## config.mk

```make
export PLATFORM = asap7
export DESIGN_NAME = noc_pkt_codec_flat
export DESIGN_NICKNAME = d
export VERILOG_FILES = /design/src/rtl/noc_pkt_codec_if.sv /design/src/rtl/noc_pkt_codec.sv /design/src/flat_wrapper.sv
export SDC_FILE = /design/constraint.sdc
export NUM_CORES = 1
export LEC_CHECK = 0
export BUFFER_PORTS_ARGS = -buffer_cell BUFx2_ASAP7_75t_R
export CAP_MARGIN = 20
export CORE_AREA = 1 1 35.9 36.1
export CORNER = TC
export DETAILED_ROUTE_END_ITERATION = 8
export DIE_AREA = 0 0 36.9 37.1
export GPL_TIMING_DRIVEN = 1
export PLACE_DENSITY = 0.32
export SLEW_MARGIN = 40
export SYNTH_ARGS = -nofsm -noshare
export SYNTH_HDL_FRONTEND = slang
export SYNTH_SLANG_ARGS = --single-unit
```

## constraint.sdc

```tcl
# times in ps, capacitances in fF
create_clock -name clk -period 190 [get_ports clk]
set_input_delay 47.5 -clock clk [delete_from_list [all_inputs] [get_ports clk]]
set_output_delay 47.5 -clock clk [all_outputs]
set_load 2 [all_outputs]
```

## src/rtl/noc_pkt_codec_if.sv

```systemverilog
// noc_pkt_codec_if
//   Handshake and data bundle between a user module, the packet codec and
//   the NoC fabric port. Clock and reset are kept out of the bundle.
//   master : the user/fabric side. It drives the codec inputs.
//   slave  : the codec itself.
//   Signals:
//     tx_data_in/tx_dest_in/tx_valid_in/tx_ready_out : payload to be packed
//     tx_packet_out/tx_valid_out/tx_ready_in         : packet toward fabric
//     rx_packet_in/rx_valid_in/rx_ready_out          : packet from fabric
//     rx_data_out/rx_valid_out/rx_ready_in           : unpacked payload
//     rx_error_out                                   : sticky RX format error
interface noc_pkt_codec_if #(
  parameter int ADDRESS_WIDTH = 4,
  parameter int WIDTH_PKT     = 512,
  parameter int WIDTH_DATA    = 16
);
  logic [WIDTH_DATA-1:0]    tx_data_in;
  logic [ADDRESS_WIDTH-1:0] tx_dest_in;
  logic                     tx_valid_in;
  logic                     tx_ready_out;
  logic [WIDTH_PKT-1:0]     tx_packet_out;
  logic                     tx_valid_out;
  logic                     tx_ready_in;
  logic [WIDTH_PKT-1:0]     rx_packet_in;
  logic                     rx_valid_in;
  logic                     rx_ready_out;
  logic [WIDTH_DATA-1:0]    rx_data_out;
  logic                     rx_valid_out;
  logic                     rx_ready_in;
  logic                     rx_error_out;

  modport master (
    output tx_data_in, tx_dest_in, tx_valid_in, tx_ready_in,
    output rx_packet_in, rx_valid_in, rx_ready_in,
    input  tx_ready_out, tx_packet_out, tx_valid_out,
    input  rx_ready_out, rx_data_out, rx_valid_out, rx_error_out
  );

  modport slave (
    input  tx_data_in, tx_dest_in, tx_valid_in, tx_ready_in,
    input  rx_packet_in, rx_valid_in, rx_ready_in,
    output tx_ready_out, tx_packet_out, tx_valid_out,
    output rx_ready_out, rx_data_out, rx_valid_out, rx_error_out
  );
endinterface

```

## src/rtl/noc_pkt_codec.sv

```systemverilog
// noc_pkt_codec
//   Packs a WIDTH_DATA payload plus destination into a multi-flit NoC packet
//   (TX) and unpacks a received packet back into the payload (RX). Each path
//   is a single registered valid/ready stage, so TX->RX loopback is 2 cycles
//   of latency at 1 word/cycle.
//   Ports:
//     clk  : clock
//     rst  : asynchronous active-high reset
//     bus  : noc_pkt_codec_if.slave, all handshake/data signals
//   Configuration macro:
//     PKT_CODEC_RX_CHECK_EN : when defined, rx_error_out becomes a sticky flag
//       raised on any accepted RX packet whose head flit is malformed or
//       addressed to another node. When undefined, rx_error_out is 0.
//   Flit layout (flit 0 is the most significant flit of the packet):
//     [W-1] valid, [W-2] head, [W-3] tail, then payload.
//     Head flit: flags, VC, dest, HEAD_PL payload bits.
//     Body flit: flags, BODY_PL payload bits.
module noc_pkt_codec #(
  parameter int ADDRESS_WIDTH    = 4,
  parameter int VC_ADDRESS_WIDTH = 1,
  parameter int WIDTH_NOC        = 128,
  parameter int WIDTH_PKT        = 512,
  parameter int WIDTH_DATA       = 16,
  parameter int NODE_ID          = 1
) (
  input  logic             clk,
  input  logic             rst,
  noc_pkt_codec_if.slave   bus
);

  localparam int NUM_FLITS = WIDTH_PKT / WIDTH_NOC;
  localparam int PKT_REM   = WIDTH_PKT - NUM_FLITS * WIDTH_NOC;
  localparam int HEAD_PL   = WIDTH_NOC - 3 - VC_ADDRESS_WIDTH - ADDRESS_WIDTH;
  localparam int BODY_PL   = WIDTH_NOC - 3;
  localparam int F         = (WIDTH_DATA <= HEAD_PL) ? 1 :
                             1 + (WIDTH_DATA - HEAD_PL + BODY_PL - 1) / BODY_PL;
  // Payload capacity of the F used flits. It is always >= WIDTH_DATA.
  localparam int EXT       = HEAD_PL + (F - 1) * BODY_PL;

  generate
    if (F > NUM_FLITS) begin : g_bad_cfg
      $error("noc_pkt_codec: WIDTH_DATA needs more flits than WIDTH_PKT holds");
    end
  endgenerate

  // ---------------------------------------------------------------------------
  // TX packing
  // ---------------------------------------------------------------------------
  logic [EXT-1:0]       w_tx_ext;
  logic [WIDTH_PKT-1:0] w_tx_pkt;

  assign w_tx_ext = EXT'(bus.tx_data_in);

  generate
    for (genvar k = 0; k < NUM_FLITS; k++) begin : g_pack
      localparam int HI = WIDTH_PKT - 1 - k * WIDTH_NOC;
      if (k == 0) begin : g_head
        assign w_tx_pkt[HI -: WIDTH_NOC] = {1'b1, 1'b1, ((F == 1) ? 1'b1 : 1'b0),
                                            {VC_ADDRESS_WIDTH{1'b0}},
                                            bus.tx_dest_in,
                                            w_tx_ext[HEAD_PL-1:0]};
      end else if (k < F) begin : g_body
        assign w_tx_pkt[HI -: WIDTH_NOC] = {1'b1, 1'b0, ((k == F - 1) ? 1'b1 : 1'b0),
                                            w_tx_ext[HEAD_PL + (k-1)*BODY_PL +: BODY_PL]};
      end else begin : g_idle
        assign w_tx_pkt[HI -: WIDTH_NOC] = '0;
      end
    end
    // Bits below the last whole flit carry nothing.
    if (PKT_REM > 0) begin : g_rem
      assign w_tx_pkt[PKT_REM-1:0] = '0;
    end
  endgenerate

  // ---------------------------------------------------------------------------
  // TX stage
  // ---------------------------------------------------------------------------
  logic                 r_tx_full;
  logic [WIDTH_PKT-1:0] r_tx_pkt;
  logic                 w_tx_load;

  assign bus.tx_ready_out  = !r_tx_full || bus.tx_ready_in;
  assign w_tx_load         = bus.tx_valid_in && bus.tx_ready_out;
  assign bus.tx_valid_out  = r_tx_full;
  assign bus.tx_packet_out = r_tx_pkt;

  always_ff @(posedge clk or posedge rst) begin
    if (rst) begin
      r_tx_full <= 1'b0;
      r_tx_pkt  <= '0;
    end else if (w_tx_load) begin
      // Load wins over a simultaneous drain, so full stays set.
      r_tx_full <= 1'b1;
      r_tx_pkt  <= w_tx_pkt;
    end else if (r_tx_full && bus.tx_ready_in) begin
      r_tx_full <= 1'b0;
    end
  end

  // ---------------------------------------------------------------------------
  // RX unpacking: gather the payload fields of the used flits back into one
  // contiguous vector. VC/dest are ignored for data.
  // ---------------------------------------------------------------------------
  logic [EXT-1:0]        w_rx_ext;
  logic [WIDTH_DATA-1:0] w_rx_data;

  generate
    for (genvar k = 0; k < F; k++) begin : g_unpack
      localparam int LO = WIDTH_PKT - (k + 1) * WIDTH_NOC;
      if (k == 0) begin : g_head
        assign w_rx_ext[HEAD_PL-1:0] = bus.rx_packet_in[LO +: HEAD_PL];
      end else begin : g_body
        assign w_rx_ext[HEAD_PL + (k-1)*BODY_PL +: BODY_PL] = bus.rx_packet_in[LO +: BODY_PL];
      end
    end
  endgenerate

  assign w_rx_data = w_rx_ext[WIDTH_DATA-1:0];

  // Flags, idle flits and padding above WIDTH_DATA are not needed for data.
  logic w_unused;
  assign w_unused = ^{bus.rx_packet_in, w_rx_ext};

  // ---------------------------------------------------------------------------
  // RX stage
  // ---------------------------------------------------------------------------
  logic                  r_rx_full;
  logic [WIDTH_DATA-1:0] r_rx_data;
  logic                  w_rx_load;

  assign bus.rx_ready_out = !r_rx_full || bus.rx_ready_in;
  assign w_rx_load        = bus.rx_valid_in && bus.rx_ready_out;
  assign bus.rx_valid_out = r_rx_full;
  assign bus.rx_data_out  = r_rx_data;

  always_ff @(posedge clk or posedge rst) begin
    if (rst) begin
      r_rx_full <= 1'b0;
      r_rx_data <= '0;
    end else if (w_rx_load) begin
      r_rx_full <= 1'b1;
      r_rx_data <= w_rx_data;
    end else if (r_rx_full && bus.rx_ready_in) begin
      r_rx_full <= 1'b0;
    end
  end

  // ---------------------------------------------------------------------------
  // RX format / destination check
  // ---------------------------------------------------------------------------
`ifdef PKT_CODEC_RX_CHECK_EN
  localparam int DEST_HI  = WIDTH_PKT - 4 - VC_ADDRESS_WIDTH;
  localparam int TAIL_BIT = WIDTH_PKT - 3 - (F - 1) * WIDTH_NOC;

  logic w_rx_bad;
  logic r_rx_err;

  assign w_rx_bad = !bus.rx_packet_in[WIDTH_PKT-1]
                 || !bus.rx_packet_in[WIDTH_PKT-2]
                 || (bus.rx_packet_in[DEST_HI -: ADDRESS_WIDTH] != ADDRESS_WIDTH'(NODE_ID))
                 || !bus.rx_packet_in[TAIL_BIT];

  // Sticky until reset; the payload is still delivered on an error.
  always_ff @(posedge clk or posedge rst) begin
    if (rst) begin
      r_rx_err <= 1'b0;
    end else if (w_rx_load && w_rx_bad) begin
      r_rx_err <= 1'b1;
    end
  end

  assign bus.rx_error_out = r_rx_err;
`else
  assign bus.rx_error_out = 1'b0;
`endif

endmodule

```

## src/flat_wrapper.sv

```systemverilog
// flat-port wrapper written by rule: the top's interface ports become plain ports
module noc_pkt_codec_flat 
#(
  parameter int ADDRESS_WIDTH    = 4,
  parameter int VC_ADDRESS_WIDTH = 1,
  parameter int WIDTH_NOC        = 128,
  parameter int WIDTH_PKT        = 512,
  parameter int WIDTH_DATA       = 16,
  parameter int NODE_ID          = 1
)
  (clk, rst, bus_tx_data_in, bus_tx_dest_in, bus_tx_valid_in, bus_tx_ready_in, bus_rx_packet_in, bus_rx_valid_in, bus_rx_ready_in, bus_tx_ready_out, bus_tx_packet_out, bus_tx_valid_out, bus_rx_ready_out, bus_rx_data_out, bus_rx_valid_out, bus_rx_error_out);
  noc_pkt_codec_if #(.ADDRESS_WIDTH(ADDRESS_WIDTH), .WIDTH_PKT(WIDTH_PKT), .WIDTH_DATA(WIDTH_DATA)) bus_i ();
  input  logic clk;
  input  logic rst;
  input wire logic [$bits(bus_i.tx_data_in)-1:0] bus_tx_data_in;
  input wire logic [$bits(bus_i.tx_dest_in)-1:0] bus_tx_dest_in;
  input wire logic [$bits(bus_i.tx_valid_in)-1:0] bus_tx_valid_in;
  input wire logic [$bits(bus_i.tx_ready_in)-1:0] bus_tx_ready_in;
  input wire logic [$bits(bus_i.rx_packet_in)-1:0] bus_rx_packet_in;
  input wire logic [$bits(bus_i.rx_valid_in)-1:0] bus_rx_valid_in;
  input wire logic [$bits(bus_i.rx_ready_in)-1:0] bus_rx_ready_in;
  output wire logic [$bits(bus_i.tx_ready_out)-1:0] bus_tx_ready_out;
  output wire logic [$bits(bus_i.tx_packet_out)-1:0] bus_tx_packet_out;
  output wire logic [$bits(bus_i.tx_valid_out)-1:0] bus_tx_valid_out;
  output wire logic [$bits(bus_i.rx_ready_out)-1:0] bus_rx_ready_out;
  output wire logic [$bits(bus_i.rx_data_out)-1:0] bus_rx_data_out;
  output wire logic [$bits(bus_i.rx_valid_out)-1:0] bus_rx_valid_out;
  output wire logic [$bits(bus_i.rx_error_out)-1:0] bus_rx_error_out;
  assign bus_i.tx_data_in = bus_tx_data_in;
  assign bus_i.tx_dest_in = bus_tx_dest_in;
  assign bus_i.tx_valid_in = bus_tx_valid_in;
  assign bus_i.tx_ready_in = bus_tx_ready_in;
  assign bus_i.rx_packet_in = bus_rx_packet_in;
  assign bus_i.rx_valid_in = bus_rx_valid_in;
  assign bus_i.rx_ready_in = bus_rx_ready_in;
  assign bus_tx_ready_out = bus_i.tx_ready_out;
  assign bus_tx_packet_out = bus_i.tx_packet_out;
  assign bus_tx_valid_out = bus_i.tx_valid_out;
  assign bus_rx_ready_out = bus_i.rx_ready_out;
  assign bus_rx_data_out = bus_i.rx_data_out;
  assign bus_rx_valid_out = bus_i.rx_valid_out;
  assign bus_rx_error_out = bus_i.rx_error_out;
  noc_pkt_codec #(.ADDRESS_WIDTH(ADDRESS_WIDTH), .VC_ADDRESS_WIDTH(VC_ADDRESS_WIDTH), .WIDTH_NOC(WIDTH_NOC), .WIDTH_PKT(WIDTH_PKT), .WIDTH_DATA(WIDTH_DATA), .NODE_ID(NODE_ID)) u_core (.clk(clk), .rst(rst), .bus(bus_i));
endmodule
```

Yosys cells after proc, flatten, opt, wreduce, memory -nomap -nowiden
Cells that the tools add are included.

operators by class
  multiplexer cells = 4
  reductions and logical operators = 10

operators with widths
  cell                count
  logical AND 1 bit   4
  2-to-1 mux 1 bit    4
  nonzero test 2 bit  2
  zero test 1 bit     2
  logical OR 1 bit    2

storage, ports and cells
  logic and storage cells = 18
  output and inout port bits = 533
  register bits = 39

Depth between registers and ports, before layout
Gate-level depths: netlist of run 1.

  word-level depth = 4
  gate-level depth with buffers = 4
  depth with buffers taken out = 3

Worst setup path before layout of run 1
OpenSTA, ideal clock, no wires.

  path type = flip-flop to flip-flop
  start point = reg u_core.r_rx_full (netlist: u_core.bus.rx_valid_out)
  end point = reg u_core.r_rx_data[10] (netlist: u_core.bus.rx_data_out[10])
  library setup time = 18.8 ps
  slack = 15.2 ps
  arrival = 156.1 ps
  path buffers = 1
  stages on the path, launching flop included = 4
  cells stage by stage = DFFASRHQNx1 -> OAI21x1 -> BUFx3 -> OA21x2

on the way
  word-level cells in the longest chain between the ends = 3

RTL lines
  what                      line                  RTL
  start: declaration        noc_pkt_codec.sv:127  logic r_rx_full;
  start signal: assignment  noc_pkt_codec.sv:138  r_rx_full <= 1'b0;
  start signal: assignment  noc_pkt_codec.sv:141  r_rx_full <= 1'b1;
  start signal: assignment  noc_pkt_codec.sv:144  r_rx_full <= 1'b0;
  zero test 1 bit           noc_pkt_codec.sv:131  assign bus.rx_ready_out = !r_rx_full || bus.rx_ready_in;
  logical OR 1 bit          noc_pkt_codec.sv:131
  logical AND 1 bit         noc_pkt_codec.sv:132  assign w_rx_load = bus.rx_valid_in && bus.rx_ready_out;
  end signal: assignment    noc_pkt_codec.sv:142  r_rx_data <= w_rx_data;
  end: declaration          noc_pkt_codec.sv:128  logic [WIDTH_DATA-1:0] r_rx_data;

Every way passes these cells.
A chain may end at the register's enable or synchronous reset.

Final worst setup path of run 1
  start point = reg u_core.r_tx_full (netlist: u_core.bus.tx_valid_out)
  end point = out bus_tx_ready_out

on the way
  word-level cells in the longest chain between the ends = 2

RTL lines
  what                      line                 RTL
  start: declaration        noc_pkt_codec.sv:78  logic r_tx_full;
  start signal: assignment  noc_pkt_codec.sv:89  r_tx_full <= 1'b0;
  start signal: assignment  noc_pkt_codec.sv:93  r_tx_full <= 1'b1;
  start signal: assignment  noc_pkt_codec.sv:96  r_tx_full <= 1'b0;
  zero test 1 bit           noc_pkt_codec.sv:82  assign bus.tx_ready_out = !r_tx_full || bus.tx_ready_in;
  logical OR 1 bit          noc_pkt_codec.sv:82
  end: declaration          flat_wrapper.sv:22   output wire logic [$bits(bus_i.tx_ready_out)-1:0] bus_tx_ready_out;

Every way passes these cells.

==> results of run 1 <==
[registers in the layout, indices dropped and copies added, names as in the netlist]
| name | flops |
|---|---|
| u_core.bus.tx_valid_out | 1 |
| u_core.bus.tx_packet_out | 21 |
| u_core.bus.rx_data_out | 16 |
| u_core.bus.rx_valid_out | 1 |
[power by group]
part | total (mW) | switching [mW] | internal (mW)
sequential | 0.269 | 0.0197 | 0.250
combinational | 0.412 | 0.256 | 0.156
clock | 0.215 | 0.116 | 0.0986
total | 0.896 | 0.392 | 0.504
[worst max-delay path by stage]
stage,start,endpoint,slack [ps]
3_3_place_gp,u_core.bus.tx_valid_out$_DFFE_PP0P_,u_core.bus.tx_packet_out[395]$_DFFE_PP0P_,2
3_5_place_dp,u_core.bus.tx_valid_out$_DFFE_PP0P_,u_core.bus.tx_packet_out[395]$_DFFE_PP0P_,5
4_1_cts,u_core.bus.rx_valid_out$_DFFE_PP0P_,bus_rx_ready_out,-46
6_report,u_core.bus.tx_valid_out$_DFFE_PP0P_,bus_tx_ready_out,-31
2_1_floorplan,u_core.bus.rx_valid_out$_DFFE_PP0P_,u_core.bus.rx_data_out[10]$_DFFE_PP0P_,15
5_1_grt,u_core.bus.tx_valid_out$_DFFE_PP0P_,bus_tx_ready_out,-43
[final cells by class]
| cell class | count | area [sq um] | area share |
|---|---|---|---|
| tie cells | 529 | 23.1 | 0.319 |
| flip-flops and latches | 39 | 14.8 | 0.204 |
| repair buffers | 144 | 13.7 | 0.189 |
| well taps | 323 | 9.42 | 0.130 |
| multi-input cells | 79 | 8.14 | 0.112 |
| inverters | 42 | 1.92 | 0.0266 |
| clock buffers | 5 | 0.875 | 0.0121 |
| clock inverters | 3 | 0.481 | 0.00664 |
[critical path: stages, from the launching register on]
cell and delay, ps:
DFFASRHQNx1 69, OR2x2 32, BUFx6f 19
[stage by stage]
stage | power, mW | worst slack (ps) | cells | hold WS (ps) | utilization
6_report | 0.896 | -31.5 | 1164 | 10.4 | 0.0597
5_1_grt | 0.953 | -42.8 | 1164 | 3.35 | 0.0597
4_1_cts | 0.870 | -46.3 | 1140 | 1.77 | 0.0567
3_5_place_dp | 0.591 | 5.34 | 1102 | 55.3 | 0.0524
3_3_place_gp | 0.591 | 1.91 | 1102 | 57.0 | 0.0524
2_1_floorplan | 0.680 | 15.2 | 1190 | 50.7 | -
[cells by family after synthesis]
group,Yosys count,share of synthesized area
simple gates,41,0.0587
compound gates,38,0.0640
buf+inv,543,0.634
flops,39,0.242
other cells,2,0.00143
[per-layer routing]
layer	global-route usage	wire, microns
M2	0.0275	654
M3	0.0247	658
M4	0.0257	538
M5	0.00660	131
M6	0	1
M7	0	0
[placed cells by master, fill, tap and decap left out]
cell            n
OAI21x1         2
NAND2x2        11
BUFx10          1
INVx4           1
TIELOx1       490
BUFx2          41
INVx2           6
INVx3           1
INVx1          36
NAND2x1        28
OA21x2         36
DFFASRHQNx1    39
BUFx12f         4
BUFx3          83
BUFx6f         15
OR2x2           2
TIEHIx1        39
CKINVDCx5p33    1
BUFx8           5
[what timing repair did]
item,4_1_cts,5_1_grt
pin swaps,2,3
cloned,0,3
endpoints found under the setup margin,45,68
resized for setup,57,24
setup buffers,30,21
==> impl_results.md, run 1 <==
* Critical path fanouts, max at 3
* First-pass DRT Iterations at 2
* Fin worst setup slack at -31.5 ps
* Syn_area_per_cell at 0.0921 sq um
* Min Tclk post-route at 221 ps
* Final period util at 1.17
* Clock sinks at 39
* Die span in x at 36.9 microns
* Share of layout cells above drive strength 1 at 0.246
* Row count at 129
* Ys Warns at 1
* Synth cell types at 11
* Final setup viols at 73
* Drt total wl at 1990 microns
* Crit path DAT at 174 ps
* Yosys top cell area share at 0.590
* Status: complete, but fails checks
* Worst-case clock buffer depth at 2
* DP HPWL at 1730 microns
* CP Class: reg2out
* Failing checks: setup timing
* Drt via density at 3.25
* Number of global-route vias before repair at 4,381
* Num CTS Buffers at 5
* Seq/Total Area, Yosys at 0.242
* DRC Markers at 0
* Top-count cell post-synth: BUFx2
* HP Class: in2reg
* Top post-synthesis cells by area: BUFx2 (59%), DFFASRHQNx1 (24%), OA21x2 (6.0%), NAND2x1 (5.6%), INVx1 (3.0%)
* Port buffer count at 84
* Design area at 72.4 sq um
* Tot GR Track Use at 0.0166
* Final Skew at 2.77 ps
* Seq cells post-synth at 39
* Hold path startpoint: bus_rx_valid_in
* CTS clock-pin slew for the worst setup and hold paths at 21 ps
* # fillers at 4,457
* Htree depth at 2
* Worst Tran Pin Value at 88.9 ps
* Die H at 37.1 microns
* Cells after Synth at 663
* Reg-to-reg endpoint: u_core.bus.tx_packet_out[396]$_DFFE_PP0P_
* Post-Syn Area at 61.1 sq um
* Placer Congestion at 0.519
* Max VDD drop at 0.00256 V
* Fmax at 4.52 GHz
* Leak at 36.0 nW
* Initial Utilization at 0.0503
* # IOs at 1,071
* Layout Area Growth over Synthesis at 18.6%
* Largest net degree at the start of global routing at 24
* Remaining antenna violation count after routing at 0
* Ant. Diodes at 0
* Hold-critical path depth at 3
* Fin nets at 1,378
* Max_slew headroom at 0.722
* Global route total overflow at 0
* Fin. Hold Viols at 0
* Post-synth top cells: BUFx2 (494), INVx1 (42), DFFASRHQNx1 (39), NAND2x1 (39), OA21x2 (36)
* Final Max Slew Viols at 0
* WHS Endpoint: u_core.bus.rx_valid_out$_DFFE_PP0P_
* Dpl cell area at 63.6 sq um
* Crit path required time at 143 ps
* CTS tree: done
* FF-to-FF path depth at 6
* Worst r2r src: u_core.bus.tx_valid_out$_DFFE_PP0P_
* Pwr dens at 12,400 nW/um^2
* Max-Cap Viols at 0
* DR vias at 3,786
* R2R Setup Slk at -25 ps
* RSZ-0062 raised after global routing: true
* Iteration-0 DRC Markers at 34
* # hold bufs at CTS at 0
* Ys flop type: DFFASRHQNx1
* Clock Latency Late Sink at 53 ps
* Setup TNS at -940 ps
* Synth area leader: BUFx2
* Core area at 1210 sq um
* First-pass GRT wire length at 2540 microns
* Wire length per cell at 1.71 microns
* Post-synth ARST share at 1.00
* Clock root buffer: BUFx8
* Full die area at 1370 sq um
* CP Capture Type: output port
* Worst setup SP type: flip-flop
Note: power is estimated with default switching activity, not from simulation.
==> run 2, diff against run 1 <==
--- a/config.mk
+++ b/config.mk
@@ -7,12 +7,12 @@
 export LEC_CHECK = 0
 export BUFFER_PORTS_ARGS = -buffer_cell BUFx2_ASAP7_75t_R
 export CAP_MARGIN = 20
-export CORE_AREA = 1 1 35.9 36.1
+export CORE_AREA = 1 1 35.2 35.4
 export CORNER = TC
 export DETAILED_ROUTE_END_ITERATION = 8
-export DIE_AREA = 0 0 36.9 37.1
+export DIE_AREA = 0 0 36.2 36.4
 export GPL_TIMING_DRIVEN = 1
-export PLACE_DENSITY = 0.32
+export PLACE_DENSITY = 0.33
 export SLEW_MARGIN = 40
 export SYNTH_ARGS = -nofsm -noshare
 export SYNTH_HDL_FRONTEND = slang
==> run 2 against run 1 <==
  * First-iteration DRC count fell by 26%
  * Cell count fell by 0.95%
  * Register-to-register slack improved by 7 ps
  * Critical path depth rose by 1
  * Die area fell by 3.7%
  * Global-route usage fell by 0.076 points
  * Non-clock buffer count fell by 6
  * Critical endpoint unchanged
  * Clock skew fell by 0.89 ps
  * Sequential power barely moved
  * Critical path type unchanged
  * Flip-flop and latch count did not move
  * The run still ends with setup timing unresolved
  * Sequential share of layout area fell by 0.11 points
==> impl_results.md, run 2 (same netlist as run 1, synthesis figures left out) <==
* Status: complete, but fails checks
* Failing checks: setup timing
* CP bufs+invs at 2 (+1)
* Most common cell after layout, fill and taps aside: TIELOx1
* CTS clock-pin slew for the worst setup and hold paths at 21 ps (about the same)
* Die span in x at 36.2 microns (-1.9%)
* Worst r2r src: u_core.bus.rx_valid_out$_DFFE_PP0P_
* Leak at 37.2 nW (+3.3%)
* Remaining antenna violation count after routing at 0 (unchanged)
* Dpl cell area at 63.8 sq um (+0.37%)
* Fin. Hold Viols at 0 (unchanged)
* Final setup viols at 71 (-2.7%)
* Number of global-route vias before repair at 4,314 (-1.5%)
* Core area at 1170 sq um (-3.5%)
* Drt total wl at 1930 microns (-3.0%)
* Num CTS Buffers at 5 (unchanged)
* Ant. Diodes at 0 (unchanged)
* Row count at 127 (-1.6%)
* DP HPWL at 1590 microns (-8.2%)
* Largest delay share family, worst path: flip-flops
* FF-to-FF path depth at 6 (unchanged)
* Crit path DAT at 186 ps (+12 ps)
* Layout Area Growth over Synthesis at 19.3%
* CP Capture Type: output port
* Tot GR Track Use at 0.0159 (-0.000755)
* Final Skew at 1.89 ps (-0.885 ps)
* Critical path fanouts, max at 2 (-1)
* Clock root buffer: BUFx8
* Design Power at 924 uW (+3.1%)
* Reg-to-reg endpoint: u_core.bus.rx_data_out[12]$_DFFE_PP0P_
* WHS Endpoint: u_core.bus.rx_valid_out$_DFFE_PP0P_
* Clock sinks at 39 (unchanged)
* Hold path startpoint: bus_rx_valid_in
* Worst-case clock buffer depth at 2 (unchanged)
* First-pass GRT wire length at 2360 microns (-7.2%)
* Fin nets at 1,372 (-0.44%)
* # fillers at 4,256 (-4.5%)
* Design area at 72.8 sq um (+0.52%)
* CP Class: reg2out
* Pwr dens at 12,700 nW/um^2 (+2.6%)
* RSZ-0062 raised after global routing: true
* DR vias at 3,792 (+0.16%)
* CTS tree: done
* Hold-critical path depth at 3 (unchanged)
* Share of layout cells above drive strength 1 at 0.256 (+0.0102)
* Placer Congestion at 0.521 (+0.40%)
* DP Worst Slack at 0.361 ps (-4.98 ps)
* Global route total overflow at 0 (unchanged)
* Die H at 36.4 microns (-1.9%)
* Fmax at 4.28 GHz (-5.2%)
* CP max stage cell: DFFASRHQNx1
* # IOs at 1,071 (unchanged)
* Initial Utilization at 0.0522 (+0.00184)
* Commonest non-fill, non-tap cells in the layout: TIELOx1 (490), BUFx3 (72), BUFx2 (41)
* Fin worst setup slack at -43.6 ps (-12.1 ps)
* Max FFs per register at 21 (unchanged)
* Iteration-0 DRC Markers at 25 (-26%)
* HP Class: in2reg
* Critical path depth in cells at 3 (+1)
* Port buffer count at 84 (unchanged)
* Max-Cap Viols at 0 (unchanged)
* Max VDD drop at 0.00284 V (+11%)
* Final hold slack at 10.5 ps (+0.0812 ps)
* R2R Setup Slk at -18 ps (+7 ps)
* First-pass DRT Iterations at 2 (unchanged)
* Drt via density at 3.29 (+1.1%)
* Max_slew headroom at 0.730 (+0.00768)
* Htree depth at 2 (unchanged)
* Largest net degree at the start of global routing at 40 (+67%)
* Worst path cell trace: BUFx3, OR2x2, BUFx6f
* Clock Latency Late Sink at 54 ps (about the same)
* Crit path required time at 143 ps (about the same)
* Wire length per cell at 1.67 microns (-2.0%)
* DRC Markers at 0 (unchanged)
* Full die area at 1320 sq um (-3.7%)
* Final Max Slew Viols at 0 (unchanged)
* Setup TNS at -977 ps (-37.3 ps)
* Slowest stage delay, CP at 62 ps (-7 ps)
* Worst Tran Pin Value at 86.4 ps (-2.46 ps)
* Final period util at 1.23 (+0.0639)
* Min Tclk post-route at 234 ps (+12.1 ps)
* Worst setup SP type: flip-flop
## run 2: changes by cell type in the layout (fill, tap and decap cells not counted), sizes merged
cell	previous run	this run
BUF	149	144
CKINVDC	1	0
## run 2: cell type report
type | instances | area, sq um | area share
flip-flops and latches | 39 | 14.8 | 0.203
clock inverters | 2 | 0.175 | 0.00240
well taps | 318 | 9.27 | 0.127
tie cells | 529 | 23.1 | 0.318
repair buffers | 138 | 13.7 | 0.188
multi-input cells | 79 | 8.72 | 0.120
inverters | 42 | 1.97 | 0.0270
clock buffers | 6 | 1.08 | 0.0148
## run 2: worst reg2reg max path, stage delays in order (launching register included)
cell and delay, ps:
DFFASRHQNx1 65, BUFx3 23, OAI21x1 14, BUFx6f 25, BUFx12f 26, NAND2x1 16
OA21x2 23
## run 2: where the power goes
| group | switching (mW) | leakage [nW] | total (mW) | internal, mW |
|---|---|---|---|---|
| clock | 0.118 | 1.71 | 0.235 | 0.117 |
| sequential | 0.0210 | 7.38 | 0.270 | 0.249 |
| combinational | 0.260 | 28.2 | 0.419 | 0.159 |
## run 2: worst max path at each step
stage / slack, ps / endpoint / from
detailed placement: 0.4 / u_core.bus.tx_packet_out[390]$_DFFE_PP0P_ / bus_tx_valid_in
global placement: -0.5 / u_core.bus.tx_packet_out[387]$_DFFE_PP0P_ / bus_tx_valid_in
global route: -56 / bus_tx_ready_out / u_core.bus.tx_valid_out$_DFFE_PP0P_
finish: -44 / bus_tx_ready_out / u_core.bus.tx_valid_out$_DFFE_PP0P_
CTS: -53 / bus_tx_ready_out / u_core.bus.tx_valid_out$_DFFE_PP0P_
floorplan: 15 / u_core.bus.rx_data_out[10]$_DFFE_PP0P_ / u_core.bus.rx_valid_out$_DFFE_PP0P_
## run 2: through the flow
| step | utilization | cells |
|---|---|---|
| 2_1_floorplan | - | 1190 |
| 3_3_place_gp | 0.0545 | 1100 |
| 3_5_place_dp | 0.0545 | 1100 |
| 4_1_cts | 0.0586 | 1135 |
| 5_1_grt | 0.0622 | 1153 |
| 6_report | 0.0622 | 1153 |
## run 2: per-layer routing
| layer | routed length (microns) | track usage |
|---|---|---|
| M7 | 0 | 0 |
| M2 | 651 | 0.0265 |
| M4 | 490 | 0.0245 |
| M6 | 1 | 0 |
| M5 | 250 | 0.0116 |
| M3 | 532 | 0.0193 |
## run 2: what timing repair did
action | in CTS | in global routing
endpoints found under the setup margin | 43 | 76
resized for setup | 58 | 46
setup buffers | 27 | 16
pin swaps | 3 | 5
hold buffers | 0 | 0
gates cloned | 0 | 3
==> run 3, diff against run 2 <==
--- a/config.mk
+++ b/config.mk
@@ -7,12 +7,12 @@
 export LEC_CHECK = 0
 export BUFFER_PORTS_ARGS = -buffer_cell BUFx2_ASAP7_75t_R
 export CAP_MARGIN = 20
-export CORE_AREA = 1 1 35.2 35.4
+export CORE_AREA = 1 1 36 36.2
 export CORNER = TC
 export DETAILED_ROUTE_END_ITERATION = 8
-export DIE_AREA = 0 0 36.2 36.4
+export DIE_AREA = 0 0 37 37.2
 export GPL_TIMING_DRIVEN = 1
-export PLACE_DENSITY = 0.33
+export PLACE_DENSITY = 0.32
 export SLEW_MARGIN = 40
 export SYNTH_ARGS = -nofsm -noshare
 export SYNTH_HDL_FRONTEND = slang
==> constraint.sdc (replaced) <==
# times in ps, capacitances in fF
create_clock -name clk -period 300 [get_ports clk]
set_input_delay 75 -clock clk [delete_from_list [all_inputs] [get_ports clk]]
set_output_delay 75 -clock clk [all_outputs]
set_load 2 [all_outputs]
==> run 3 against run 2 <==
  * The run now ends clean
  * First-iteration DRC count stayed put
  * Global-route usage is 0.055 points lower
  * Count of clock-buffer cells in the layout is 1 lower
  * Setup slack better by 86 ps
  * Sequential power is 36% lower
  * Clock power is 43% lower
==> impl_results.md, run 3 (same netlist as run 1, synthesis figures left out) <==
* Worst Tran Pin Value at 106 ps (+19.3 ps)
* Ant. Diodes at 0 (unchanged)
* Clock sinks at 39 (unchanged)
* Status: finished clean
* CTS tree: done
* First-pass DRT Iterations at 4 (+2)
* Reg-to-reg endpoint: u_core.bus.tx_packet_out[399]$_DFFE_PP0P_
* DP HPWL at 1660 microns (+4.1%)
* CP Capture Type: output port
* Setup crit start: u_core.bus.rx_valid_out$_DFFE_PP0P_
* Post-CTS Resized at 0 (-100%)
* Post-CTS Setup Bufs at 0 (-100%)
* Leak at 24.2 nW (-35%)
* # hold bufs at CTS at 0 (unchanged)
* Clock Latency Late Sink at 55 ps (about the same)
* Commonest non-fill, non-tap cells in the layout: TIELOx1 (490), BUFx2 (84), INVx1 (41)
* Drt via density at 3.20 (-2.8%)
* Htree depth at 2 (unchanged)
* Full die area at 1380 sq um (+4.5%)
* Worst setup SP type: flip-flop
* Wire length per cell at 1.64 microns (-2.1%)
* Final core occ at 0.0529 (-0.00936)
* Seq. cell area at 14.8 sq um (unchanged)
* Final period util at 0.858
* CP Class: reg2out
* Fin nets at 1,322 (-3.6%)
* Most common cell after layout, fill and taps aside: TIELOx1
* Final Max Slew Viols at 0 (unchanged)
* Row count at 130 (+2.4%)
* FF-to-FF path depth at 4 (-2)
* Critical path fanouts, max at 3 (+1)
* Port buffer count at 84 (unchanged)
* Worst r2r src: u_core.bus.tx_valid_out$_DFFE_PP0P_
* Fmax at 3.89 GHz
* Remaining antenna violation count after routing at 0 (unchanged)
* Drt total wl at 1820 microns (-5.7%)
* RSZ-0062 raised after global routing: false
* Die span in x at 37 microns (+2.2%)
* First-pass GRT wire length at 2390 microns (+1.3%)
* Final Skew at 3.53 ps (+1.64 ps)
* Max VDD drop at 0.00177 V (-38%)
* # IOs at 1,071 (unchanged)
* HP Class: in2async
* Crit path capture: bus_rx_ready_out
* Share of layout cells above drive strength 1 at 0.172 (-0.0843)
* Initial Utilization at 0.0498 (-0.00239)
* Final hold slack at 37.1 ps (+26.6 ps)
* Num CTS Buffers at 5 (unchanged)
* Max-Cap Viols at 0 (unchanged)
* Core area at 1230 sq um (+4.8%)
* DR vias at 3,552 (-6.3%)
* Layout Area Growth over Synthesis at 6.18%
* Placer Congestion at 0.515 (-1.1%)
* # fillers at 4,396 (+3.3%)
* Setup TNS at 0 ps (+977 ps)
* Largest net degree at the start of global routing at 42 (+5.0%)
* CTS clock-pin slew for the worst setup and hold paths at 22 ps (about the same)
* Clock root buffer: BUFx8
* Iteration-0 DRC Markers at 25 (unchanged)
* Fin. Hold Viols at 0 (unchanged)
* R2R Setup Slk at 90 ps (+108 ps)
* Crit path DAT at 182 ps (-4 ps)
* Pwr dens at 7770 nW/um^2 (-39%)
* Global route total overflow at 0 (unchanged)
* Die H at 37.2 microns (+2.2%)
* Tot GR Track Use at 0.0153 (-0.000549)
* Crit path required time at 225 ps (+83 ps)
* DRC Markers at 0 (unchanged)
* Max FFs per register at 21 (unchanged)
* Min Tclk post-route at 257 ps
* Max_slew headroom at 0.670 (-0.0604)
* Area of the multi-input gates at 7.49 sq um (-14%)
* Number of global-route vias before repair at 4,088 (-5.2%)
* Final setup viols at 0 (-100%)
* Worst-case clock buffer depth at 2 (unchanged)
-- run 3: changes by cell type in the layout (fill, tap and decap cells not counted), moves of 6 or more --
cell,delta
BUFx12f,-6
BUFx2,+43
BUFx3,-71
BUFx6f,-16
INVx1,+8
INVx2,-8
NAND2x1,+21
NAND2x2,-21
-- run 3: worst min-delay path by stage --
stage | slack [ps] | to | from | depth (start not counted)
after floorplan | 54 | u_core.bus.tx_packet_out[509]$_DFFE_PP0P_ | u_core.bus.tx_packet_out[509]$_DFFE_PP0P_ | 1
after global placement | 57 | u_core.bus.tx_packet_out[509]$_DFFE_PP0P_ | u_core.bus.tx_packet_out[509]$_DFFE_PP0P_ | 1
after detailed placement | 56 | u_core.bus.tx_packet_out[509]$_DFFE_PP0P_ | u_core.bus.tx_packet_out[509]$_DFFE_PP0P_ | 1
after CTS | 30 | u_core.bus.rx_valid_out$_DFFE_PP0P_ | bus_rx_valid_in | 3
after global routing | 32 | u_core.bus.rx_valid_out$_DFFE_PP0P_ | bus_rx_valid_in | 3
final | 37 | u_core.bus.tx_packet_out[388]$_DFFE_PP0P_ | rst | 2
-- run 3: cell type report --
type | count | area share
clock buffer | 5 | 0.0135
clock inverter | 3 | 0.00742
inverter | 42 | 0.0286
multi-input combinational | 79 | 0.116
sequential | 39 | 0.228
tap | 326 | 0.147
tie | 529 | 0.357
timing repair buffer | 88 | 0.103
-- run 3: layer usage --
layer / vias up / part of all wire / wire [microns] / track usage
M4: 234 / 0.31 / 559 / 0.0267
M6: 0 / 0 / 0 / 0
M3: 609 / 0.31 / 566 / 0.0210
M5: 4 / 0.090 / 163 / 0.00724
M7: - / 0 / 0 / 0
M1: 1194 / - / - / -
M2: 1511 / 0.29 / 527 / 0.0236
-- run 3: power breakdown --
| group | switching, mW | internal [mW] | leakage (nW) |
|---|---|---|---|
| sequential | 0.0150 | 0.158 | 7.38 |
| combinational | 0.144 | 0.0533 | 15.3 |
| clock | 0.0715 | 0.0624 | 1.51 |
| total | 0.230 | 0.274 | 24.2 |
-- run 3: worst max-delay path: stages (launching register included) --
cell	delay, ps
DFFASRHQNx1	72
OR2x2	32
BUFx2	23
-- run 3: through the flow --
| step | setup slack, ps | std cells | power (mW) | instance area [sq um] |
|---|---|---|---|---|
| global placement | 71.9 | 1103 | 0.373 | 63.5 |
| global route | 30.6 | 1111 | 0.540 | 64.8 |
| detailed placement | 71.9 | 1103 | 0.372 | 63.5 |
| floorplan | 108 | 1190 | 0.431 | 84.1 |
| CTS | 33.1 | 1111 | 0.514 | 64.8 |
| finish | 42.7 | 1111 | 0.504 | 64.8 |
